$ cat src/rtl/projectile_hit_ctl_if.sv
// VGA timing/pixel bundle shared by the draw chain stages.
interface vga_if;
  logic [10:0] vcount;
  logic        vsync;
  logic        vblnk;
  logic [10:0] hcount;
  logic        hsync;
  logic        hblnk;
  logic [11:0] rgb;

  modport vga_in  (input  vcount, vsync, vblnk, hcount, hsync, hblnk, rgb);
  modport vga_out (output vcount, vsync, vblnk, hcount, hsync, hblnk, rgb);
endinterface

$ cat src/rtl/projectile_hit_ctl.sv
// Dog-side ballistic projectile: per-frame flight update, cat hit / miss detection,
// and a one-clock overlay of the projectile square onto the VGA stream.
module projectile_hit_ctl #(
  parameter int          CAT_X     = 1,
  parameter int          CAT_Y     = 430,
  parameter int          CAT_W     = 157,
  parameter int          CAT_H     = 99,
  parameter int          START_X   = 860,
  parameter int          START_Y   = 430,
  parameter int          PROJ_SIZE = 8,
  parameter int          GROUND_Y  = 560,
  parameter int          GRAVITY   = 1,
  parameter logic [11:0] PROJ_RGB  = 12'h840
) (
  input  logic        clk,
  input  logic        rst,
  input  logic        fire,
  input  logic [5:0]  vx_in,
  input  logic [5:0]  vy_in,
  vga_if.vga_in       vga_in,
  vga_if.vga_out      vga_out,
  output logic        hit_cat,
  output logic        miss,
  output logic        busy
);

  typedef enum logic [1:0] {S_IDLE, S_FLY, S_CHECK} state_t;

  state_t             r_state, w_next;
  logic [10:0]        r_px;
  logic signed [11:0] r_py;
  logic signed [7:0]  r_vy;
  logic [5:0]         r_vx;
  logic               r_edge;
  logic               r_vsync_q;
  logic               r_hit, r_miss;

  logic w_tick, w_load, w_step, w_hit, w_miss;
  logic w_overlap, w_ground, w_px_lt_vx, w_in_box;
  int   w_px_i, w_py_i, w_hc, w_vc;

  assign w_tick = vga_in.vsync & ~r_vsync_q;

  // Integer views keep the signed y / unsigned x comparisons free of width surprises.
  assign w_px_i = int'(r_px);
  assign w_py_i = int'(r_py);
  assign w_hc   = int'(vga_in.hcount);
  assign w_vc   = int'(vga_in.vcount);

  assign w_px_lt_vx = w_px_i < int'(r_vx);
  assign w_overlap  = (w_px_i < CAT_X + CAT_W) && (w_px_i + PROJ_SIZE > CAT_X) &&
                      (w_py_i < CAT_Y + CAT_H) && (w_py_i + PROJ_SIZE > CAT_Y);
  assign w_ground   = (w_py_i + PROJ_SIZE >= GROUND_Y);

  always_ff @(posedge clk) begin
    if (rst) r_state <= S_IDLE;
    else     r_state <= w_next;
  end

  always_comb begin
    w_next = r_state;
    w_load = 1'b0;
    w_step = 1'b0;
    w_hit  = 1'b0;
    w_miss = 1'b0;
    case (r_state)
      S_IDLE: begin
        if (fire) begin
          w_load = 1'b1;
          w_next = S_FLY;
        end
      end
      S_FLY: begin
        if (w_tick) begin
          w_step = ~w_px_lt_vx;
          w_next = S_CHECK;
        end
      end
      S_CHECK: begin
        if (w_overlap) begin
          w_hit  = 1'b1;
          w_next = S_IDLE;
        end else if (r_edge || w_ground) begin
          w_miss = 1'b1;
          w_next = S_IDLE;
        end else begin
          w_next = S_FLY;
        end
      end
      default: w_next = S_IDLE;
    endcase
  end

  always_ff @(posedge clk) begin
    if (rst) begin
      r_px      <= '0;
      r_py      <= '0;
      r_vy      <= '0;
      r_vx      <= '0;
      r_edge    <= 1'b0;
      r_vsync_q <= 1'b0;
      r_hit     <= 1'b0;
      r_miss    <= 1'b0;
    end else begin
      r_vsync_q <= vga_in.vsync;
      r_hit     <= w_hit;
      r_miss    <= w_miss;
      if (w_load) begin
        r_px   <= 11'(START_X);
        r_py   <= 12'(START_Y);
        r_vy   <= 8'd0 - {2'b00, vy_in};
        r_vx   <= vx_in;
        r_edge <= 1'b0;
      end else if (r_state == S_FLY && w_tick) begin
        r_edge <= w_px_lt_vx;
        if (w_step) begin
          // Position uses the old vy; gravity lands on vy afterwards.
          r_px <= r_px - 11'(r_vx);
          r_py <= r_py + 12'(r_vy);
          r_vy <= r_vy + 8'(GRAVITY);
        end
      end
    end
  end

  assign busy    = (r_state != S_IDLE);
  assign hit_cat = r_hit;
  assign miss    = r_miss;

  assign w_in_box = busy && !vga_in.hblnk && !vga_in.vblnk && (w_py_i >= 0) &&
                    (w_hc >= w_px_i) && (w_hc < w_px_i + PROJ_SIZE) &&
                    (w_vc >= w_py_i) && (w_vc < w_py_i + PROJ_SIZE);

  always_ff @(posedge clk) begin
    if (rst) begin
      vga_out.vcount <= '0;
      vga_out.vsync  <= 1'b0;
      vga_out.vblnk  <= 1'b0;
      vga_out.hcount <= '0;
      vga_out.hsync  <= 1'b0;
      vga_out.hblnk  <= 1'b0;
      vga_out.rgb    <= '0;
    end else begin
      vga_out.vcount <= vga_in.vcount;
      vga_out.vsync  <= vga_in.vsync;
      vga_out.vblnk  <= vga_in.vblnk;
      vga_out.hcount <= vga_in.hcount;
      vga_out.hsync  <= vga_in.hsync;
      vga_out.hblnk  <= vga_in.hblnk;
      vga_out.rgb    <= w_in_box ? PROJ_RGB : vga_in.rgb;
    end
  end

endmodule
$ cat src/flat_wrapper.sv
// flat-port wrapper written by rule: the top's interface ports become plain ports
module projectile_hit_ctl_flat 
#(
  parameter int          CAT_X     = 1,
  parameter int          CAT_Y     = 430,
  parameter int          CAT_W     = 157,
  parameter int          CAT_H     = 99,
  parameter int          START_X   = 860,
  parameter int          START_Y   = 430,
  parameter int          PROJ_SIZE = 8,
  parameter int          GROUND_Y  = 560,
  parameter int          GRAVITY   = 1,
  parameter logic [11:0] PROJ_RGB  = 12'h840
)
  (clk, rst, fire, vx_in, vy_in, hit_cat, miss, busy, vga_in_vcount, vga_in_vsync, vga_in_vblnk, vga_in_hcount, vga_in_hsync, vga_in_hblnk, vga_in_rgb, vga_out_vcount, vga_out_vsync, vga_out_vblnk, vga_out_hcount, vga_out_hsync, vga_out_hblnk, vga_out_rgb);
  vga_if vga_in_i ();
  vga_if vga_out_i ();
  input  logic clk;
  input  logic rst;
  input  logic fire;
  input  logic [5:0] vx_in;
  input  logic [5:0] vy_in;
  output logic hit_cat;
  output logic miss;
  output logic busy;
  input wire logic [$bits(vga_in_i.vcount)-1:0] vga_in_vcount;
  input wire logic [$bits(vga_in_i.vsync)-1:0] vga_in_vsync;
  input wire logic [$bits(vga_in_i.vblnk)-1:0] vga_in_vblnk;
  input wire logic [$bits(vga_in_i.hcount)-1:0] vga_in_hcount;
  input wire logic [$bits(vga_in_i.hsync)-1:0] vga_in_hsync;
  input wire logic [$bits(vga_in_i.hblnk)-1:0] vga_in_hblnk;
  input wire logic [$bits(vga_in_i.rgb)-1:0] vga_in_rgb;
  output wire logic [$bits(vga_out_i.vcount)-1:0] vga_out_vcount;
  output wire logic [$bits(vga_out_i.vsync)-1:0] vga_out_vsync;
  output wire logic [$bits(vga_out_i.vblnk)-1:0] vga_out_vblnk;
  output wire logic [$bits(vga_out_i.hcount)-1:0] vga_out_hcount;
  output wire logic [$bits(vga_out_i.hsync)-1:0] vga_out_hsync;
  output wire logic [$bits(vga_out_i.hblnk)-1:0] vga_out_hblnk;
  output wire logic [$bits(vga_out_i.rgb)-1:0] vga_out_rgb;
  assign vga_in_i.vcount = vga_in_vcount;
  assign vga_in_i.vsync = vga_in_vsync;
  assign vga_in_i.vblnk = vga_in_vblnk;
  assign vga_in_i.hcount = vga_in_hcount;
  assign vga_in_i.hsync = vga_in_hsync;
  assign vga_in_i.hblnk = vga_in_hblnk;
  assign vga_in_i.rgb = vga_in_rgb;
  assign vga_out_vcount = vga_out_i.vcount;
  assign vga_out_vsync = vga_out_i.vsync;
  assign vga_out_vblnk = vga_out_i.vblnk;
  assign vga_out_hcount = vga_out_i.hcount;
  assign vga_out_hsync = vga_out_i.hsync;
  assign vga_out_hblnk = vga_out_i.hblnk;
  assign vga_out_rgb = vga_out_i.rgb;
  projectile_hit_ctl #(.CAT_X(CAT_X), .CAT_Y(CAT_Y), .CAT_W(CAT_W), .CAT_H(CAT_H), .START_X(START_X), .START_Y(START_Y), .PROJ_SIZE(PROJ_SIZE), .GROUND_Y(GROUND_Y), .GRAVITY(GRAVITY), .PROJ_RGB(PROJ_RGB)) u_core (.clk(clk), .rst(rst), .fire(fire), .vx_in(vx_in), .vy_in(vy_in), .vga_in(vga_in_i), .vga_out(vga_out_i), .hit_cat(hit_cat), .miss(miss), .busy(busy));
endmodule
$ cat config.mk
export PLATFORM = ihp-sg13g2
export DESIGN_NAME = projectile_hit_ctl_flat
export DESIGN_NICKNAME = d
export VERILOG_FILES = /design/src/rtl/projectile_hit_ctl_if.sv /design/src/rtl/projectile_hit_ctl.sv /design/src/flat_wrapper.sv
export SDC_FILE = /design/constraint.sdc
export NUM_CORES = 1
export LEC_CHECK = 0
export BUFFER_PORTS_ARGS = -buffer_cell sg13g2_buf_2
export CORE_MARGIN = 25
export CORE_UTILIZATION = 63
export DETAILED_ROUTE_END_ITERATION = 8
export MAX_ROUTING_LAYER = Metal4
export PLACE_DENSITY = 0.91
export SYNTH_ARGS = -nofsm -noshare
export SYNTH_HDL_FRONTEND = slang
export SYNTH_SLANG_ARGS = --single-unit
$ cat constraint.sdc
create_clock -name clk -period 5 [get_ports clk]
set_clock_uncertainty 0.05 [all_clocks]
set_input_delay 1 -clock clk [delete_from_list [all_inputs] [get_ports clk]]
set_output_delay 1 -clock clk [all_outputs]
set_load 0.005 [all_outputs]
==> results of run 1 <==
layer usage:
layer,up-vias,part of all wire (%),global-route usage (%)
Metal5,-,0,-
Metal4,0,6.4,0.464
Metal3,261,44,13.8
Metal2,2312,50,22.5
Metal1,2691,-,-
worst paths after layout:
path / endpoint / cells after the start
worst min register to register: u_core.r_px[10] / 2
worst max-delay path: u_core.r_py[6] / 9
worst max register to register: u_core.vga_out.rgb[3] / 9
worst min-delay path: u_core.r_px[10] / 2
layout make-up:
class / instances / area [um^2] / share of cell area [%]
clock buffer: 17 / 392 / 3.49
timing repair buffer: 135 / 1150 / 10.2
sequential: 80 / 3920 / 34.9
multi-input combinational: 506 / 4960 / 44.2
tie: 80 / 581 / 5.16
inverter: 44 / 240 / 2.13
registers in the layout, summed over array words and instances (netlist names):
name and count:
u_core.vga_out.rgb 12, u_core.vga_out.hblnk 1, u_core.r_vx 6, u_core.miss 1
u_core.r_px 11, u_core.vga_out.hcount 11, u_core.r_vy 8, u_core.r_state 2
u_core.hit_cat 1, u_core.r_edge 1, u_core.vga_out.vsync 1, u_core.vga_out.hsync 1
u_core.vga_out.vblnk 1, u_core.vga_out.vcount 11, u_core.r_py 12
kinds of logic after synthesis:
logic type / share of synthesized area (%)
flops: 40.4
other cells: 0.0749
simple gates: 28.1
mux: 1.12
xor+xnor: 4.49
compound gates: 17.5
buf+inv: 8.31
through the flow:
step	util [%]	power [mW]	hold slack [ns]	setup slack, ns	instances
finish	75.4	1.55	0.272	2.50	862
floorplan	-	1.09	0.230	2.73	765
global route	75.4	1.61	0.293	2.39	862
global placement	72.7	1.13	0.256	2.32	845
detailed placement	72.7	1.15	0.261	2.22	845
CTS	75.4	1.55	0.272	2.54	862
where the power goes:
part	switching [mW]	total [mW]	internal (mW)
logic	0.129	0.216	0.0870
registers	0.0224	0.929	0.906
clock network	0.163	0.404	0.241
total	0.314	1.55	1.23
critical path, cell delays in order:
cell and delay [ns]:
buf_2 0.05, inv_1 0.04, nor4_1 0.59, nand2_2 0.26, buf_1 0.15, buf_1 0.14, buf_1 0.17, or3_1 0.17
a21oi_1 0.08
cell usage in the layout (no fill, tap or decap), types with 12 or more instances in the layout:
cell	count
nand3_1	21
or2_1	14
xor2_1	13
nand2b_1	24
nand4_1	12
buf_2	93
and3_1	15
buf_8	16
inv_1	44
o21ai_1	69
nor2_1	65
and2_1	18
nand2_1	53
buf_1	42
dfrbpq_1	80
nor2b_1	22
a21oi_1	58
xnor2_1	17
nor3_1	24
a221oi_1	21
tiehi	80
==> results.md, run 1 <==
- Outcome: finished, violations left
- Failing checks: max-fanout violations
- WP data required: 5.16 ns
- Critical path arrival: 2.66 ns
- Ys Warns: 1
- Yosys cell types: 33
- Top cells by count, synth: 80 x dfrbpq_1, 69 x o21ai_1, 65 x nor2_1
- Core Footprint: between 10000 and 15000 um^2
- Syn Area/Cell: 14.1 um^2
- Setup crit start: vga_in_vsync
- Layout cell share with drive strength beyond 1: a little over an eighth
- Root buf cell: buf_4
- Hold WC Path Type: flop to flop
- CTS tree: built
- First-pass GRT wire length: 32100 um
- Final antenna-violating net count: 0
- Max Slew Vio Count: 0
- R2r startpoint: u_core.r_px[3]
- Clock sink count: 80
- Tcrit/Tclk final: 50.0%
- Port bufs: 93
- Final Hold Viols: 0
- Worst-margin pin slew: ~0.73 ns
- Vias per inst: a little over 6
- GPL Wtd Cong: 0.662
- Finished Cell Area: approximately 11000 um^2
- Cell Pwr Density: 138 nW/um^2
- Crit path kind: input pin to flop
- Max-fanout violation count: 1
- Count leader, synth: dfrbpq_1
- #FFs+latches synth: 80
- Worst-path clk slew: around 0.030 ns
- N_diodes: 0
- Max Fclk: approximately 400 MHz
- Worst Setup End Kind: flop
- Skew-Pair Late Insertion Delay: between 0.3 and 0.4 ns
- CTS Buffer Depth: 2
- Iter 0 DRT Violations: between 300 and 400
- Tap cells: 0
- Top FF cell, synth: dfrbpq_1
- Pin count of the biggest net entering global routing: 17
- Worst vdd ir: 3040 uV
- Hold_buf cts: 0
- CTS resizes: 0
- DP Area: 10900 um^2
- Die width: 174 um
- Setup bufs post-CTS: 0
- Vias in the first global route: 5079
- Area grow syn2layout: 16.0%
- Die height: 174 um
- Post-synth top area cell: dfrbpq_1
- Grt total ovfl: 0
- Drt wl/cell: 23.5 um
- Residual DRC: 0
- Layout fillers: slightly above 700
- Synth Cell Area: 9700 um^2
- Final setup viols: 0
- Synth area leaders: dfrbpq_1 40%, o21ai_1 6.5%, a21oi_1 5.4%, nor2_1 4.9%, nand2_1 4.0%
- CTS Buf Count: 17
- Nets: slightly above 900
- R2R Setup Slk: roughly 2.8 ns
- DRT Metal2 WL: 10100 um
- Cells after Synth: 686
- Drt pass-1 iters: 5
- Initial Util: between 60 and 70%
- Final WL: about 20000 um
- Worst-path maximum fanout: 8
- Startpoint of the worst hold path: u_core.r_px[10]
- Setup TNS: 0 ns
- Max Cap Viol: 0
- Startpoint Class: input pin
- Leakage Power: approximately 290 nW
- Vias: 5264
- Total Routing Usage GR: ~12%
- Slew headroom: 70.9%
- Hpwl dp: approximately 16000 um
- Unrepaired setup endpoints after global routing: false
- Metal4 wire len: 1300 um
- Rows: 32
- Yosys top cell area share: 40.4%
- Final min period: about 2.5 ns
- Post-synthesis sequential area ratio: 40.4%
- Antenna violations before repair: 0
- Die ar.: 30300 um^2
- Routed Metal3 length: 8840 um
- H-Tree Depth: 4
- IO Pins: 94
No activity file was read; power rests on OpenSTA's default activity.
==> run 2, diff against run 1 <==
CORE_UTILIZATION = 52   (was 63)
PLACE_DENSITY = 0.8   (was 0.91)
clock period = 2.2 ns   (was 5 ns; I/O delays follow)
==> results.md, run 2 (same netlist as run 1, synthesis figures left out) <==
- Outcome: finished, violations left
- Failing checks: max-fanout violations
- Final Hold Viols: 0
- Skew-Pair Late Insertion Delay: 0.34 ns
- Nets: 921
- Vias: 5097
- Slew headroom: between 80 and 90%
- Drt pass-1 iters: 5
- WHS: between 0.2 and 0.25 ns
- Max-fanout violation count: 1
- Max Fclk: 516 MHz
- Rows: 35
- Hold WC Path Type: input pin to flop
- WP data required: about 2.4 ns
- Die height: around 190 um
- Cell Pwr Density: 313 nW/um^2
- Most common cell after layout, fill and taps aside: buf_2
- CTS resizes: 0
- Die ar.: approximately 35000 um^2
- IO Pins: 94
- Die width: 187 um
- Highest-count cells in the layout ignoring fill and taps: 94 x buf_2, 80 x dfrbpq_1, 80 x tiehi
- Critical path arrival: roughly 2.1 ns
- Setup TNS: 0 ns
- Tap cells: 0
- Crit path top cell by count: buf_1
- Worst-margin pin slew: 0.431 ns
- Leakage Power: about 470 nW
- Critical path's top delay family: simple AND/OR/NAND/NOR gates
- Worst path max stage delay: 0.21 ns
- Core Footprint: 18000 um^2
- Worst-path maximum fanout: 8
- Dpl ws: about 0.13 ns
- Layout fillers: 956
- Drt wl/cell: 22.9 um
- Hpwl dp: 16100 um
- Clock sink count: 80
- Vias in the first global route: 5085
- First-pass GRT wire length: about 32000 um
- Regs by FF count: u_core.r_py: 12 flops, u_core.vga_out.rgb: 12 flops
- Layout cell share with drive strength beyond 1: between 10% and 20%
- Final WL: 19900 um
- CTS tree: built
- Final antenna-violating net count: 0
- Setup bufs post-CTS: 0
- H-Tree Depth: 4
- CTS Buffer Depth: 2
- N_diodes: 0
- Final min period: 1.94 ns
- Max Slew Vio Count: 0
- Hold_buf cts: 0
- Max Cap Viol: 0
- Final setup viols: 0
- Total Routing Usage GR: between 10% and 20%
- Residual DRC: 0
- Initial Util: around 54%
- Unrepaired setup endpoints after global routing: false
- Vias per inst: 5.89
- Startpoint Class: flop
- Root buf cell: buf_4
- Port bufs: 93
- Area grow syn2layout: 16.3%
- CP Cell Sequence: buf_1 -> and2_1 -> mux2_1 -> a22oi_1 -> and4_1 -> a22oi_1 -> or4_1 -> nand4_1 -> buf_1 -> buf_1 -> and3_1
- Worst-path clk slew: 0.04 ns
- CP max-delay cell: dfrbpq_1
- Antenna violations before repair: 0
- Worst Setup End Kind: flop
- Iter 0 DRT Violations: 320
- Tcrit/Tclk final: 88.2%
- Setup ws final: 0.260 ns
- GPL Wtd Cong: 0.652
- Grt total ovfl: 0
- Pin count of the biggest net entering global routing: 17
- Worst Path Buf+Inv: 3
- Crit path kind: flop to flop
- Worst vdd ir: ~10000 uV
- CTS Buf Count: 17
## run 2: cell types whose count changed in the layout (fill, tap and decap cells not counted), sizes merged
cell | previous run | this run
buf | 152 | 156
## run 2: area by class of cell
class                      count  area, um^2  area share (%)
multi-input combinational    506        4960            44.0
sequential                    80        3920            34.8
timing repair buffer         139        1180            10.5
tie                           80         581            5.15
clock buffer                  17         392            3.48
inverter                      44         240            2.12
## run 2: final timing paths
kind	start	slack [ns]	endpoint	cells after the start
setup reg to reg	u_core.r_py[4]	0.26	u_core.vga_out.rgb[2]	11
hold / removal	vga_in_hsync	0.21	u_core.vga_out.hsync	2
hold reg to reg	u_core.r_px[10]	0.27	u_core.r_px[10]	2
setup / recovery	u_core.r_py[4]	0.26	u_core.vga_out.rgb[2]	11
## run 2: routing by layer
layer / wire length, um / share of wire, % / global-route usage, % / vias up
Metal3: 9180 / 46 / 12.9 / 194
Metal4: 878 / 4.4 / 0 / 0
Metal1: - / - / - / 2695
Metal5: 0 / 0 / - / -
Metal2: 9800 / 49 / 19.2 / 2208
## run 2: where the power goes
part	switching [mW]	internal, mW	total, mW
registers	0.0497	2.06	2.11
clock network	0.383	0.548	0.932
logic	0.287	0.200	0.487
total	0.720	2.81	3.53
## run 2: worst reg2reg max path: cells and delay by family, from the launching register on
| family | cells | stage delay [ns] |
|---|---|---|
| flip-flops | 1 | 0.21 |
| AND/OR/NAND/NOR | 5 | 0.70 |
| buffers and inverters | 3 | 0.51 |
| AO/OA/AOI/OAI | 2 | 0.16 |
| multiplexers | 1 | 0.18 |
## run 2: through the flow
step | instance area, um^2 | power (mW) | util (%) | instances
floorplan | 10300 | 2.48 | - | 765
global placement | 10900 | 2.59 | 60.6 | 849
global route | 11300 | 3.67 | 62.7 | 866
finish | 11300 | 3.53 | 62.7 | 866
CTS | 11300 | 3.54 | 62.7 | 866
detailed placement | 10900 | 2.61 | 60.6 | 849
==> run 3, diff against run 2 <==
CELL_PAD_IN_SITES_DETAIL_PLACEMENT = 1   (was not set)
CELL_PAD_IN_SITES_GLOBAL_PLACEMENT = 1   (was not set)
CORE_UTILIZATION = 41   (was 52)
PLACE_DENSITY = 0.81   (was 0.8)
==> results.md, run 3 (same netlist as run 1, synthesis figures left out) <==
- Most crowded layer after global routing: Metal2
- Critical path's top delay family: simple AND/OR/NAND/NOR gates
- Metal3 GRT Util: 11.6%
- Cell Pwr Density: 357 nW/um^2
- Rows: 40
- Antenna violations before repair: 0
- Setup crit start: u_core.r_px[4]
- Leakage Power: approximately 680 nW
- Nets: 927
- Tap cells: 0
- Skew-Pair Late Insertion Delay: about 0.30 ns
- CTS Buffer Depth: 2
- Worst-margin pin slew: approximately 0.29 ns
- Tot Pwr: between 4 and 5 mW
- Highest-count cells in the layout ignoring fill and taps: 96 x buf_2, 80 x dfrbpq_1, 80 x tiehi
- Die height: 204 um
- Slew headroom: 88.3%
- R2R depth: 9
- Worst Path Buf+Inv: 2
- Final setup viols: 0
- DP Area: 10900 um^2
- H-Tree Depth: 4
- Pin count of the biggest net entering global routing: 17
- WP data required: 2.33 ns
- Residual DRC: 0
- CP Depth: 9
- IO Pins: 94
- Final min period: 2.06 ns
- Metal4 wire len: 827 um
- DRT Metal2 WL: approximately 12000 um
- Crit path kind: flop to flop
- R2r startpoint: u_core.r_px[4]
- Layout fillers: 1692
- Failing checks: max-fanout violations
- Vias per inst: 5.89
- Grt total ovfl: 0
- Critical path arrival: 2.19 ns
- Final WL: 23100 um
- Max Slew Vio Count: 0
- Vias in the first global route: ~5400
- Hpwl dp: between 15000 and 20000 um
- WHS: 0.246 ns
- Final Core Density: 50.5%
- CP Cell Sequence: and2_2 -> nand3_1 -> a221oi_1 -> nand4_1 -> a221oi_1 -> nand4_1 -> buf_2 -> buf_1 -> and3_1
- Setup TNS: 0 ns
- Port bufs: 93
- N_diodes: 0
- Tcrit/Tclk final: 93.7%
- Worst setup path endpoint: u_core.vga_out.rgb[2]
- Worst Setup End Kind: flop
- Worst path max stage delay: 0.26 ns
- Iter 0 DRT Violations: approximately 270
- Worst vdd ir: 4780 uV
- Area grow syn2layout: 20.6%
- CP max-delay cell: dfrbpq_1
- Max Fclk: 485 MHz
- Core Footprint: around 23000 um^2
- Max-fanout violation count: 1
- Die width: 204 um
- Most common cell after layout, fill and taps aside: buf_2
- Die ar.: 41500 um^2
- Hold WC Path Type: input pin to flop
- R2R Setup Slk: 0.14 ns
- Total Routing Usage GR: 10.4%
- Root buf cell: buf_8
- Vias: between 5000 and 6000
- Drt pass-1 iters: 4
- Grt Metal4 use: 0.0105%
- Final Hold Viols: 0
- Worst-path clk slew: about 0.03 ns
- Initial Util: 41.9%
- Outcome: finished, violations left
- CTS tree: built
- Max Cap Viol: 0
- Layout cell share with drive strength beyond 1: between 10% and 20%
- GPL Wtd Cong: 0.695
- Crit Reg-Reg Endpoint: u_core.vga_out.rgb[2]
- Worst-path maximum fanout: 8
- Metal2 Use GR: 19.1%
- Finished Cell Area: 11700 um^2
- Clock sink count: 80
- First-pass GRT wire length: 36000 um
- Regs by FF count: u_core.r_py: 12 flops, u_core.vga_out.rgb: 12 flops
- Hold_buf cts: 0
- Routed Metal3 length: 10200 um
- Final antenna-violating net count: 0
- CTS Buf Count: 17
- Drt wl/cell: 26.5 um
- Startpoint Class: flop
-- run 3: cell count changes in the layout (fill, tap and decap cells not counted), sizes merged --
cell / delta
buf: +6
-- run 3: power breakdown --
part / switching [mW] / internal (mW)
clock network: 0.474 / 1.09
registers: 0.0521 / 2.06
logic: 0.300 / 0.201
total: 0.826 / 3.35
-- run 3: worst min path at each step --
stage,startpoint,to,depth (start not counted)
after global placement,u_core.r_vx[0],u_core.r_vx[0],2
after floorplan,u_core.r_px[10],u_core.r_px[10],2
final,vga_in_hsync,u_core.vga_out.hsync,2
after detailed placement,u_core.r_vx[0],u_core.r_vx[0],2
after CTS,vga_in_hsync,u_core.vga_out.hsync,2
after global routing,vga_in_hsync,u_core.vga_out.hsync,2
-- run 3: final cells by class --
class	instances	area, um^2	area share [%]
clock buffer	17	749	6.41
tie	80	581	4.96
inverter	44	240	2.05
timing repair buffer	145	1230	10.5
sequential	80	3920	33.5
multi-input combinational	506	4970	42.5
-- run 3: per-stage QoR --
stage          std cells  setup WS (ns)
3_3_place_gp         851         0.0707
5_1_grt              872        -0.0179
2_1_floorplan        765          0.486
6_report             872          0.138
4_1_cts              868         0.0547
3_5_place_dp         851        -0.0603
-- run 3: layer usage --
metal / up-vias / share of wire (%)
Metal3: 122 / 44
Metal5: - / 0
Metal2: 2307 / 52
Metal1: 2706 / -
Metal4: 0 / 3.6
-- run 3: worst register-to-register path: stages (launching register included) --
cell	delay, ns
dfrbpq_1	0.26
and2_2	0.19
nand3_1	0.10
a221oi_1	0.24
nand4_1	0.22
a221oi_1	0.23
nand4_1	0.23
buf_2	0.16
buf_1	0.14
and3_1	0.12
-- run 3: repair_timing --
item	4_1_cts	5_1_grt
resized for setup	0	2
setup endpoints to repair	0	8
setup buffers	0	4
hold endpoints to repair	0	0
